### config.mk
export PLATFORM = ihp-sg13g2
export DESIGN_NAME = axis_skid_buffer
export DESIGN_NICKNAME = d
export VERILOG_FILES = /design/src/rtl/axis_sample_checker_pkg.sv /design/src/rtl/axis_sample_checker_skid_buffer.sv
export SDC_FILE = /design/constraint.sdc
export NUM_CORES = 1
export LEC_CHECK = 0
export BUFFER_PORTS_ARGS = -buffer_cell sg13g2_buf_2
export CELL_PAD_IN_SITES_DETAIL_PLACEMENT = 2
export CELL_PAD_IN_SITES_GLOBAL_PLACEMENT = 2
export CORE_AREA = 18 18 121 199
export DETAILED_ROUTE_END_ITERATION = 12
export DIE_AREA = 0 0 139 217
export PLACE_DENSITY_LB_ADDON = 0.2
export SYNTH_ARGS = -nofsm -noshare
export SYNTH_HDL_FRONTEND = slang
export SYNTH_SLANG_ARGS = --single-unit
### constraint.sdc
create_clock -name ACLK -period 1.28 [get_ports ACLK]
set_clock_uncertainty 0.05 [all_clocks]
set_input_delay 0.128 -clock ACLK [delete_from_list [all_inputs] [get_ports ACLK]]
set_output_delay 0.128 -clock ACLK [all_outputs]
set_load 0.05 [all_outputs]
### src/rtl/axis_sample_checker_pkg.sv
// ---------------------------------------------------------------------------
// axis_checker_pkg
// Shared types and constants for the AXI-Stream sample checker slice.
//   state_t          : checker state (ST_SYNC waits for a first beat to lock
//                      onto, ST_TRACK compares each beat against the last+1)
//   MAX_DATA_WIDTH   : upper bound on the stream width the constants cover
//   ERR_COUNT_SAT    : saturation value for error counters (slice to width)
//   TKEEP_RESET      : value driven on TKEEP while no beat is held (slice)
// ---------------------------------------------------------------------------
package axis_checker_pkg;

  typedef enum logic {
    ST_SYNC,
    ST_TRACK
  } state_t;

  localparam int MAX_DATA_WIDTH = 1024;

  localparam logic [MAX_DATA_WIDTH-1:0]   ERR_COUNT_SAT = '1;
  localparam logic [MAX_DATA_WIDTH/8-1:0] TKEEP_RESET   = '1;

endpackage

### src/rtl/axis_sample_checker_skid_buffer.sv
// ---------------------------------------------------------------------------
// axis_skid_buffer
// Two-entry AXI-Stream register slice: a main register feeding the M side
// and a skid register that catches the one beat accepted in the cycle the
// downstream stalls. Every output, including s_tready, comes from a flop.
// Ports:
//   ACLK, ARESETN                         : clock, synchronous active-low reset
//   s_tdata/s_tkeep/s_tlast/s_tvalid      : upstream beat
//   s_tready                              : upstream ready (low while skid full)
//   m_tdata/m_tkeep/m_tlast/m_tvalid      : downstream beat
//   m_tready                              : downstream ready
// ---------------------------------------------------------------------------
module axis_skid_buffer
  import axis_checker_pkg::*;
#(
  parameter int W = 32
) (
  input  logic           ACLK,
  input  logic           ARESETN,
  input  logic [W-1:0]   s_tdata,
  input  logic [W/8-1:0] s_tkeep,
  input  logic           s_tlast,
  input  logic           s_tvalid,
  output logic           s_tready,
  output logic [W-1:0]   m_tdata,
  output logic [W/8-1:0] m_tkeep,
  output logic           m_tlast,
  output logic           m_tvalid,
  input  logic           m_tready
);

  logic [W-1:0]   skid_data;
  logic [W/8-1:0] skid_keep;
  logic           skid_last;
  logic           skid_valid;
  logic           s_acc;
  logic           main_free;
  logic           skid_valid_next;

  assign s_acc     = s_tvalid && s_tready;
  assign main_free = !m_tvalid || m_tready;

  // The skid slot drains whenever the main register can move, and fills when
  // a beat is accepted while the main register is stuck. Ready is the
  // registered inverse of that next occupancy, so upstream sees a clean flop.
  always_comb begin
    skid_valid_next = skid_valid;
    if (main_free) begin
      skid_valid_next = 1'b0;
    end else if (s_acc) begin
      skid_valid_next = 1'b1;
    end
  end

  // Main register loads from the skid slot first (older beat) so ordering is
  // preserved; otherwise straight from the input. A stalled main register
  // holds every M-side output untouched.
  always_ff @(posedge ACLK) begin
    if (!ARESETN) begin
      m_tdata    <= '0;
      m_tkeep    <= TKEEP_RESET[W/8-1:0];
      m_tlast    <= 1'b0;
      m_tvalid   <= 1'b0;
      skid_data  <= '0;
      skid_keep  <= TKEEP_RESET[W/8-1:0];
      skid_last  <= 1'b0;
      skid_valid <= 1'b0;
      s_tready   <= 1'b0;
    end else begin
      skid_valid <= skid_valid_next;
      s_tready   <= !skid_valid_next;
      if (main_free) begin
        if (skid_valid) begin
          m_tdata  <= skid_data;
          m_tkeep  <= skid_keep;
          m_tlast  <= skid_last;
          m_tvalid <= 1'b1;
        end else if (s_acc) begin
          m_tdata  <= s_tdata;
          m_tkeep  <= s_tkeep;
          m_tlast  <= s_tlast;
          m_tvalid <= 1'b1;
        end else begin
          m_tvalid <= 1'b0;
        end
      end else if (s_acc) begin
        skid_data <= s_tdata;
        skid_keep <= s_tkeep;
        skid_last <= s_tlast;
      end
    end
  end

endmodule

# Word level (Yosys, flattened, before mapping)
# Cells that the tools add are included.
# op_classes
mux	10
bitwise	1
reduce_logical	7
# ops
operator	n
$mux W32	2
$mux W4	2
$mux W1	6
$reduce_and A2 Y1	2
$logic_not A1 Y1	2
$reduce_bool A2 Y1	1
$logic_and A1 B1 Y1	1
$logic_or A1 B1 Y1	1
$not A1 Y1	1
# word_totals
reg_bits	77
inputBits	41
out_inout_bits	39
wordCells	27

# Depth between registers and ports, before layout
# Gate-level depths: netlist of the first run.
# depth
ltp_word	4
ltp_mapped	6
ltp_nobuf	3

# Worst setup path before layout of the first run
# OpenSTA, ideal clock, no wires.
# synth_path
kind	flip-flop to flip-flop
startpoint	register s_tready
endpoint	register m_tdata[0]
arrival_time_ps	861
required_ps	1100
slack_ps	239
path_stages_with_launch	7
cell_sequence	dfrbpq_1 > a21o_1 > buf_8 > buf_16 > buf_16 > a21oi_1 > nor3_1
# synth_via
elab_chain_len	3
# synth_rtl
element	line	rtl
start, declared	axis_sample_checker_skid_buffer.sv:24	output logic s_tready,
start signal, assigned	axis_sample_checker_skid_buffer.sv:71	s_tready <= !skid_valid_next;
$logic_and A1 B1 Y1	axis_sample_checker_skid_buffer.sv:40	assign s_acc = s_tvalid && s_tready;
$reduce_bool A2 Y1 (no line)	--	
$reduce_and A2 Y1 (no line)	--	
end signal, assigned	axis_sample_checker_skid_buffer.sv:74	m_tdata <= skid_data;
end signal, assigned	axis_sample_checker_skid_buffer.sv:79	m_tdata <= s_tdata;
end, declared	axis_sample_checker_skid_buffer.sv:25	output logic [W-1:0] m_tdata,
# No other way between the ends.
# A chain may end at the register's enable or synchronous reset.

# Worst setup path in the final report of the first run
# layout_path
startpoint	register s_tready
endpoint	register m_tdata[2]
# Same word-level chain as after synthesis.

==> results of run 1 <==
==> worst register-to-register path, stage delays in order, from the launching register on <==
cell and delay [ns]:
dfrbpq_1 0.21, a21oi_1 0.17, buf_1 0.17, buf_1 0.21, nor3_1 0.10, nor3_1 0.11
==> placed cells by master, fill, tap and decap left out, types with 3 or more instances in the layout <==
cell / n
buf_2: 95
dfrbpq_1: 77
tiehi: 77
a21oi_1: 72
nor3_1: 71
buf_1: 47
o21ai_1: 42
nand3_1: 41
mux2_1: 37
dlygate4sd3_1: 37
buf_16: 16
buf_8: 7
inv_1: 4
buf_4: 3
==> kinds of logic after synthesis <==
family / Yosys count
compound gates: 115
buf+inv: 48
flops: 77
mux: 37
other cells: 1
simple gates: 116
==> power breakdown <==
group          total (mW)  switching (mW)  internal, mW
clock                2.69           0.818          1.88
combinational       0.658           0.399         0.259
sequential           3.37          0.0333          3.34
total                6.72            1.25          5.47
==> what timing repair did <==
item                                   4_1_cts  5_1_grt
endpoints found under the hold margin       38        0
hold buffers                                37        0
setup buffers                                0        0
==> per-layer routing <==
metal   track usage  vias to the layer above  part of all wire
Metal1            -                     1890                 -
Metal2       0.2391                     1656              0.60
Metal3       0.1181                       36              0.39
Metal4    0.0007624                        0            0.0084
Metal5            0                        -                 0
==> Yosys cell counts (all sizes together) <==
| master | number |
|---|---|
| dfrbpq | 77 |
| a21oi | 72 |
| nor3 | 71 |
| buf | 46 |
| o21ai | 42 |
| nand3 | 41 |
| mux2 | 37 |
| inv | 2 |
| a21o | 1 |
| and2 | 1 |
| nand2 | 1 |
| nand2b | 1 |
| nor2b | 1 |
| tiehi | 1 |
==> stage by stage <==
| stage | hold slack [ns] | instances | utilization |
|---|---|---|---|
| floorplan | 0.1873 | 470 | - |
| detailed placement | 0.2332 | 575 | 0.4663 |
| global route | 0.03078 | 632 | 0.5414 |
| finish | 0.03908 | 632 | 0.5414 |
| CTS | 0.02269 | 632 | 0.5414 |
| global placement | 0.2302 | 575 | 0.4663 |
==> final cells by class <==
type | count | area (um2) | share of cell area
timing repair buffer | 188 | 1992 | 0.2017
sequential | 77 | 3772 | 0.3818
tie | 77 | 558.8 | 0.05657
inverter | 2 | 12.70 | 0.001286
clock inverter | 3 | 16.33 | 0.001653
clock buffer | 17 | 749.3 | 0.07585
multi-input combinational | 268 | 2778 | 0.2812
==> final timing paths <==
check	startpoint	endpoint	slack (ns)	cells past startpoint
setup / recovery	s_tready	m_tdata[2]	0.12	5
hold / removal	s_tkeep[2]	skid_keep[2]	0.04	3
setup reg to reg	s_tready	m_tdata[2]	0.12	5
hold reg to reg	m_tdata[26]	m_tdata[26]	0.24	2
==> sequential cells by signal (all words and copies together) (netlist names) <==
signal / count
m_tdata: 32
skid_data: 32
m_tkeep: 4
skid_keep: 4
m_tlast: 1
m_tvalid: 1
s_tready: 1
skid_last: 1
skid_valid: 1
==> flow_metrics.env, run 1 <==
export IMPL_wl_metal2_um=10920
export IMPL_wl_metal3_um=7126
export IMPL_cts_tree="done"
export IMPL_final_nets=672
export IMPL_cts_buffer_depth=2
export IMPL_violations="max-fanout violations"
export IMPL_setup_ws_ns=0.1187
export IMPL_grt_pass1_wl_um=28680
export IMPL_crit_required_ns=1.38
export IMPL_fin_setup_tns_ns=0
export IMPL_grt_max_degree=17
export IMPL_min_delay_path_class="in -> reg"
export IMPL_drcViolationCount=0
export IMPL_avgViaCountPerCell=5.668
export IMPL_power_leakage_nw=578.3
export IMPL_cp_slowest_cell="dfrbpq_1"
export IMPL_ant_nets=0
export IMPL_ir_drop_mv=12.01
export IMPL_fin_crit_ns=1.161
export IMPL_rows=47
export IMPL_antenna_found_initial=0
export IMPL_cts_buffers=17
export IMPL_netlist_top_cells_area="dfrbpq_1 (52%), mux2_1 (9.2%), a21oi_1 (8.9%)"
export IMPL_synth_compound_area_frac=0.1430
export IMPL_vias=3582
export IMPL_p_per_area_mw_per_mm2=680.6
export IMPL_syn_instance_count=394
export IMPL_routabilityCongestion=0.4936
export IMPL_crit_path_end_kind="flop"
export IMPL_drv_fanout=1
export IMPL_power_mw=6.724
export IMPL_status="finished, violations left"
export IMPL_crit_chain="a21oi_1 > buf_1 > buf_1 > nor3_1 > nor3_1"
export IMPL_num_antenna_cells=0
export IMPL_cts_resized_gates=0
export IMPL_synth_largest_area_cell="dfrbpq_1"
export IMPL_cpPeakStageDelay_ns=0.21
export IMPL_die_area_mm2=0.03016
export IMPL_synth_area_per_cell_um2=18.58
export IMPL_fin_crit_sh=0.9073
export IMPL_path_delay_family="buffers and inverters"
export IMPL_synth_seq_cells=77
export IMPL_synthXorXnorAreaFrac=0
export IMPL_wl_metal4_um=153
export IMPL_clock_sinks=77
export IMPL_yosysSeqAreaShare=0.5152
export IMPL_stdcell_area_mm2=0.009879
export IMPL_cp_num_buf_inv=2
export IMPL_portBuffers=79
export IMPL_yosys_warnings=1
export IMPL_wire_per_inst_um=28.80
export IMPL_tightest_slew_ns=0.2752
export IMPL_path_clk_slew_ns=0.03
export IMPL_synth_comb_area_leader="simple AND/OR/NAND/NOR gates"
export IMPL_cp_max_fo=8
export IMPL_drv_cap=0
export IMPL_clock_fmax_mhz=861.1
export IMPL_synth_cell_types=19
export IMPL_syn2layout_area_growth_pct=34.94
export IMPL_clockRootBuffer="buf_8"
export IMPL_clk_latency_ns=0.30
export IMPL_synth_top_area_frac=0.5152
export IMPL_grt_pass1_vias=4031
export IMPL_dp_hpwl_um=13470
export IMPL_drt_pass1_iter_count=4
export IMPL_synth_simple_area_share=0.1447
export IMPL_rsz0062_at_grt="false"
export IMPL_slew_headroom=0.8902
export IMPL_netlist_area_mm2=0.007321
export IMPL_synthMuxAreaShare=0.09170
export IMPL_crit_path_start_kind="flop"
export IMPL_start_util=0.4012
export IMPL_fillers=1112
export IMPL_crit_type="reg -> reg"
export IMPL_critPathArrivalTime_ns=1.27
export IMPL_taps=0
export IMPL_die_h_um=217
export IMPL_dp_slack_ns=0.1654
export IMPL_drt_initial_drc_count=133
export IMPL_gr_usage_all_layers=0.08580
export IMPL_placed_area_mm2=0.008510
export IMPL_setup_viol=0
export IMPL_chipWidth_um=139
export IMPL_finalHoldViolCount=0
export IMPL_drv_slew=0
export IMPL_io_pins=80
export IMPL_grt_ovfl_total=0
export IMPL_core_area_mm2=0.01825
export IMPL_wl_um=18200
export IMPL_h_tree_depth=4
export IMPL_drive_gt1_frac=0.1962
(Power assumes the default switching activity.)
==> inputs of run 2 (changes only) <==
--- a/config.mk
+++ b/config.mk
@@ -6,12 +6,15 @@
 export NUM_CORES = 1
 export LEC_CHECK = 0
 export BUFFER_PORTS_ARGS = -buffer_cell sg13g2_buf_2
+export CAP_MARGIN = 20
 export CELL_PAD_IN_SITES_DETAIL_PLACEMENT = 2
 export CELL_PAD_IN_SITES_GLOBAL_PLACEMENT = 2
 export CORE_AREA = 18 18 121 199
 export DETAILED_ROUTE_END_ITERATION = 12
 export DIE_AREA = 0 0 139 217
 export PLACE_DENSITY_LB_ADDON = 0.2
+export RECOVER_POWER = 100
+export SETUP_SLACK_MARGIN = 0.2
 export SYNTH_ARGS = -nofsm -noshare
 export SYNTH_HDL_FRONTEND = slang
 export SYNTH_SLANG_ARGS = --single-unit
==> run 2 against run 1 <==
Effect of this change:
- the flow still finishes with violations (max-fanout violations)
- sequential share of layout area fell by 0.78 points
- cell count rose by 2.2%
- clock power barely moved
==> flow_metrics.env, run 2 (synthesized netlist as in run 1, its figures left out) <==
export IMPL_cts_tree="done"
export IMPL_wire_per_inst_um=28.76
export IMPL_path_depth=5
export IMPL_worstReg2RegStart="s_tready"
export IMPL_r2r_slack_ns=0.18
export IMPL_hold_depth=3
export IMPL_violations="max-fanout violations"
export IMPL_cp_slowest_cell="dfrbpq_1"
export IMPL_p_per_area_mw_per_mm2=668.9
export IMPL_crit_path_start_kind="flop"
export IMPL_pwr_share_clk=0.401
export IMPL_grt_pass1_vias=4038
export IMPL_cp_num_buf_inv=2
export IMPL_core_area_mm2=0.01825
export IMPL_taps=0
export IMPL_drt_initial_drc_count=184
export IMPL_cts_buffers=17
export IMPL_num_antenna_cells=0
export IMPL_gr_usage_all_layers=0.08603
export IMPL_final_common_cell="buf_1"
export IMPL_seqPwrFrac=0.500
export IMPL_h_tree_depth=4
export IMPL_cp_max_fo=8
export IMPL_portBuffers=79
export IMPL_whs_endpoint="skid_keep[2]"
export IMPL_rows=47
export IMPL_dp_cells=575
export IMPL_cpPeakStageDelay_ns=0.22
export IMPL_crit_type="reg -> reg"
export IMPL_holdCritStartpoint="s_tkeep[2]"
export IMPL_drv_fanout=1
export IMPL_die_area_mm2=0.03016
export IMPL_io_pins=80
export IMPL_clock_sinks=77
export IMPL_die_h_um=217
export IMPL_routabilityCongestion=0.4936
export IMPL_swShare=0.1879
export IMPL_crit_chain="a21oi_1 > buf_1 > buf_4 > nor3_1 > nor3_1"
export IMPL_fin_crit_sh=0.8572
export IMPL_ant_nets=0
export IMPL_setup_viol=0
export IMPL_antenna_found_initial=0
export IMPL_mostFrequentLayoutCells="buf_1 (86), dfrbpq_1 (77), tiehi (77)"
export IMPL_dp_hpwl_um=13470
export IMPL_fin_crit_ns=1.097
export IMPL_min_delay_path_class="in -> reg"
export IMPL_slew_headroom=0.9005
export IMPL_tightest_slew_ns=0.2496
export IMPL_fin_cells=646
export IMPL_critPathArrivalTime_ns=1.20
export IMPL_rsz0062_at_grt="true"
export IMPL_p_switching_mw=1.267
export IMPL_status="finished, violations left"
export IMPL_drcViolationCount=0
export IMPL_timing_hold_ws_ns=0.06844
export IMPL_fin_setup_tns_ns=0
export IMPL_clock_fmax_mhz=911.4
export IMPL_crit_path_end_kind="flop"
export IMPL_ir_drop_mv=9.905
export IMPL_syn2layout_area_growth_pct=37.74
export IMPL_final_util=0.5526
export IMPL_final_nets=686
export IMPL_path_delay_family="buffers and inverters"
export IMPL_setup_ws_ns=0.1828
export IMPL_grt_ovfl_total=0
export IMPL_top_regs="m_tdata: 32 flops, skid_data: 32 flops"
export IMPL_avgViaCountPerCell=5.687
export IMPL_grt_pass1_wl_um=28770
export IMPL_drv_slew=0
export IMPL_drv_cap=0
export IMPL_clockRootBuffer="buf_8"
export IMPL_crit_required_ns=1.39
export IMPL_dp_slack_ns=0.1654
export IMPL_combPwrFrac=0.099
export IMPL_vias=3674
export IMPL_path_clk_slew_ns=0.03
export IMPL_clk_latency_ns=0.30
export IMPL_reg2reg_depth=5
export IMPL_grt_max_degree=17
export IMPL_wl_um=18580
export IMPL_start_util=0.4012
export IMPL_drt_pass1_iter_count=5
export IMPL_chipWidth_um=139
export IMPL_r2r_end="m_tdata[2]"
export IMPL_path_common_cell="nor3_1"
export IMPL_power_leakage_nw=564.0
export IMPL_cts_buffer_depth=2
export IMPL_internal_power_mw=5.477
export IMPL_drive_gt1_frac=0.1610
export IMPL_finalHoldViolCount=0
run 2: cell count changes in the layout (fill, tap and decap cells not counted), sizes merged:
cell  delta
buf     +14
run 2: per-stage QoR:
stage | instance area [um2] | power, mW
floorplan | 7873 | 3.799
global placement | 8510 | 3.968
detailed placement | 8510 | 3.984
CTS | 9912 | 6.776
global route | 10080 | 6.945
finish | 10080 | 6.745
run 2: final cells by class:
type                            count  area (um2)
Clock buffer                       17       749.3
Clock inverter                      3       16.33
Fill cell                        1136        8165
Inverter                            2       12.70
Multi-Input combinational cell    268        2805
Sequential cell                    77        3772
Tie cell                           77       558.8
Timing Repair Buffer              202        2170
run 2: repair_timing:
item / 4_1_cts / 5_1_grt
hold buffers: 37 / 0
setup endpoints to repair: 25 / 64
gates resized for setup: 10 / 29
setup buffers: 0 / 14
pin swaps: 0 / 2
hold endpoints to repair: 38 / 0
run 2: metal layers:
layer	part of all wire	wire (um)	track usage	up-vias
Metal1	-	-	-	1922
Metal2	0.60	11070	0.2392	1706
Metal3	0.39	7187	0.1188	46
Metal4	0.017	317	0.0007624	0
Metal5	0	0	0	-
run 2: worst min-delay path: stages:
cell     delay (ns)
buf_2          0.07
nand3_1        0.07
nand3_1        0.08
run 2: worst max path at each step:
stage                  endpoint  startpoint
floorplan            m_tdata[0]    s_tready
global placement    m_tdata[24]  skid_valid
detailed placement  m_tdata[29]    s_tvalid
CTS                  m_tdata[2]    s_tready
global route         m_tdata[2]    s_tready
finish               m_tdata[2]    s_tready
run 2: power by group through the flow:
| stage | clock network [mW] | registers, mW | logic (mW) |
|---|---|---|---|
| 2_1_floorplan | 0 | 3.52 | 0.275 |
| 3_3_place_gp | 0 | 3.40 | 0.570 |
| 3_5_place_dp | 0 | 3.40 | 0.583 |
| 4_1_cts | 2.74 | 3.37 | 0.661 |
| 5_1_grt | 2.84 | 3.38 | 0.727 |
| 6_report | 2.70 | 3.37 | 0.669 |
==> inputs of run 3 (changes only) <==
--- a/config.mk
+++ b/config.mk
@@ -6,12 +6,10 @@
 export NUM_CORES = 1
 export LEC_CHECK = 0
 export BUFFER_PORTS_ARGS = -buffer_cell sg13g2_buf_2
-export CAP_MARGIN = 20
-export CELL_PAD_IN_SITES_DETAIL_PLACEMENT = 2
-export CELL_PAD_IN_SITES_GLOBAL_PLACEMENT = 2
-export CORE_AREA = 18 18 121 199
+export CAP_MARGIN = 25
+export CORE_AREA = 18 18 130 133
 export DETAILED_ROUTE_END_ITERATION = 12
-export DIE_AREA = 0 0 139 217
+export DIE_AREA = 0 0 148 151
 export PLACE_DENSITY_LB_ADDON = 0.2
 export RECOVER_POWER = 100
 export SETUP_SLACK_MARGIN = 0.2
==> run 3 against run 2 <==
Effect of this change:
- the flow still finishes with violations (max-fanout violations)
- setup slack worse by 0.017 ns
- combinational power shrank 6.0%
- global-route usage up 1.3 points
- fmax down 1.5%
- clock-buffer cell count stayed put
- first-iteration DRC count is 54% higher
- via count rose by 0.16%
- sequential power is essentially flat
- critical path depth did not move
- core utilization is 20 points higher
- non-clock buffer count down 7
- largest cell class unchanged
==> flow_metrics.env, run 3 (synthesized netlist as in run 1, its figures left out) <==
export IMPL_slew_headroom=0.8990
export IMPL_vias=3680
export IMPL_wl_metal3_um=6443
export IMPL_fillers=600
export IMPL_chipWidth_um=148
export IMPL_fin_crit_sh=0.8703
export IMPL_drv_fanout=1
export IMPL_p_switching_mw=1.033
export IMPL_drv_cap=0
export IMPL_drt_initial_drc_count=284
export IMPL_start_util=0.5797
export IMPL_die_area_mm2=0.02235
export IMPL_gr_usage_all_layers=0.09933
export IMPL_swShare=0.1858
export IMPL_ir_drop_mv=10.08
export IMPL_clockRootBuffer="buf_4"
export IMPL_critPathArrivalTime_ns=1.26
export IMPL_grt_pass1_vias=3815
export IMPL_dp_slack_ns=0.1668
export IMPL_dp_cells=578
export IMPL_fin_setup_tns_ns=0
export IMPL_core_area_mm2=0.01263
export IMPL_drv_slew=0
export IMPL_setup_viol=0
export IMPL_power_mw=5.559
export IMPL_drive_gt1_frac=0.1283
export IMPL_drcViolationCount=0
export IMPL_tightest_slew_ns=0.2534
export IMPL_path_clk_slew_ns=0.03
export IMPL_cp_max_fo=8
export IMPL_drt_pass1_iter_count=4
export IMPL_crit_required_ns=1.42
export IMPL_routabilityCongestion=0.4888
export IMPL_crit_path_end_kind="flop"
export IMPL_cts_buffer_depth=2
export IMPL_grt_pass1_wl_um=24790
export IMPL_clock_fmax_mhz=897.6
export IMPL_pwr_share_clk=0.282
export IMPL_status="finished, violations left"
export IMPL_mostFrequentLayoutCells="buf_1 (95), tiehi (77), dfrbpq_1 (76)"
export IMPL_finalHoldViolCount=0
export IMPL_num_antenna_cells=0
export IMPL_final_common_cell="buf_1"
export IMPL_final_nets=679
export IMPL_violations="max-fanout violations"
export IMPL_rows=30
export IMPL_portBuffers=79
export IMPL_seqPwrFrac=0.605
export IMPL_taps=0
export IMPL_crit_type="reg -> reg"
export IMPL_fin_cells=639
export IMPL_routed_top_layer="Metal5"
export IMPL_combPwrFrac=0.113
export IMPL_ant_nets=0
export IMPL_grt_max_degree=17
export IMPL_antenna_found_initial=0
export IMPL_grt_ovfl_total=0
export IMPL_clock_sinks=77
export IMPL_internal_power_mw=4.526
export IMPL_rsz0062_at_grt="true"
export IMPL_min_delay_path_class="in -> reg"
export IMPL_power_leakage_nw=249.8
export IMPL_cts_buffers=17
export IMPL_io_pins=80
export IMPL_h_tree_depth=4
export IMPL_avgViaCountPerCell=5.759
export IMPL_die_h_um=151
export IMPL_syn2layout_area_growth_pct=29.96
export IMPL_clk_latency_ns=0.33
export IMPL_wire_per_inst_um=24.14
export IMPL_fin_crit_ns=1.114
export IMPL_top_regs="m_tdata: 32 flops, skid_data: 32 flops"
export IMPL_crit_path_start_kind="flop"
export IMPL_cts_tree="done"
export IMPL_wl_metal2_um=8205
export IMPL_wl_metal4_um=757
export IMPL_dp_hpwl_um=11420
export IMPL_p_per_area_mw_per_mm2=584.2
export IMPL_setup_ws_ns=0.1660
export IMPL_wl_um=15430
-- run 3: final cells by class --
| type | instances | area (um2) | share of cell area |
|---|---|---|---|
| inverters | 2 | 12.70 | 0.001335 |
| tie cells | 77 | 558.8 | 0.05873 |
| flip-flops and latches | 77 | 3774 | 0.3966 |
| clock buffers | 17 | 391.9 | 0.04119 |
| multi-input cells | 268 | 2774 | 0.2916 |
| repair buffers | 195 | 1987 | 0.2088 |
| clock inverters | 3 | 16.33 | 0.001716 |
-- run 3: stage by stage --
step | utilization | hold WS, ns | instance area [um2]
after global routing | 0.7534 | 0.1201 | 9515
after floorplan | - | 0.1873 | 7873
after CTS | 0.7516 | 0.1063 | 9491
after global placement | 0.6685 | 0.2313 | 8442
after detailed placement | 0.6685 | 0.2328 | 8442
final | 0.7534 | 0.1319 | 9515
-- run 3: final timing paths --
check             startpoint           end  slack, ns  cells past startpoint
hold reg to reg      m_tlast       m_tlast       0.24                      2
hold / removal      s_tvalid  skid_data[7]       0.13                      4
setup / recovery    s_tready   m_tdata[22]       0.17                      5
setup reg to reg    s_tready   m_tdata[22]       0.17                      5
-- run 3: power by group through the flow --
| stage | logic [mW] | registers, mW | clock network [mW] |
|---|---|---|---|
| CTS | 0.630 | 3.37 | 1.60 |
| global route | 0.684 | 3.37 | 1.71 |
| floorplan | 0.275 | 3.52 | 0 |
| detailed placement | 0.556 | 3.40 | 0 |
| global placement | 0.549 | 3.39 | 0 |
| finish | 0.629 | 3.37 | 1.56 |
-- run 3: layer usage --
metal   vias to the layer above  global-route usage
Metal1                     1904                   -
Metal2                     1647              0.2712
Metal4                        3            0.002132
Metal3                      126              0.1418
Metal5                        -                   0
-- run 3: timing repair --
item / 4_1_cts / 5_1_grt
gates resized for setup: 7 / 22
hold buffers: 38 / 0
endpoints found under the hold margin: 37 / 0
pin swaps: 0 / 1
setup buffers: 0 / 3
setup endpoints to repair: 26 / 54
-- run 3: worst max-delay path, cell delays in order (launching register included) --
cell	delay, ns
dfrbpq_1	0.22
a21o_1	0.19
buf_8	0.11
buf_1	0.15
a21oi_1	0.12
nor3_1	0.13
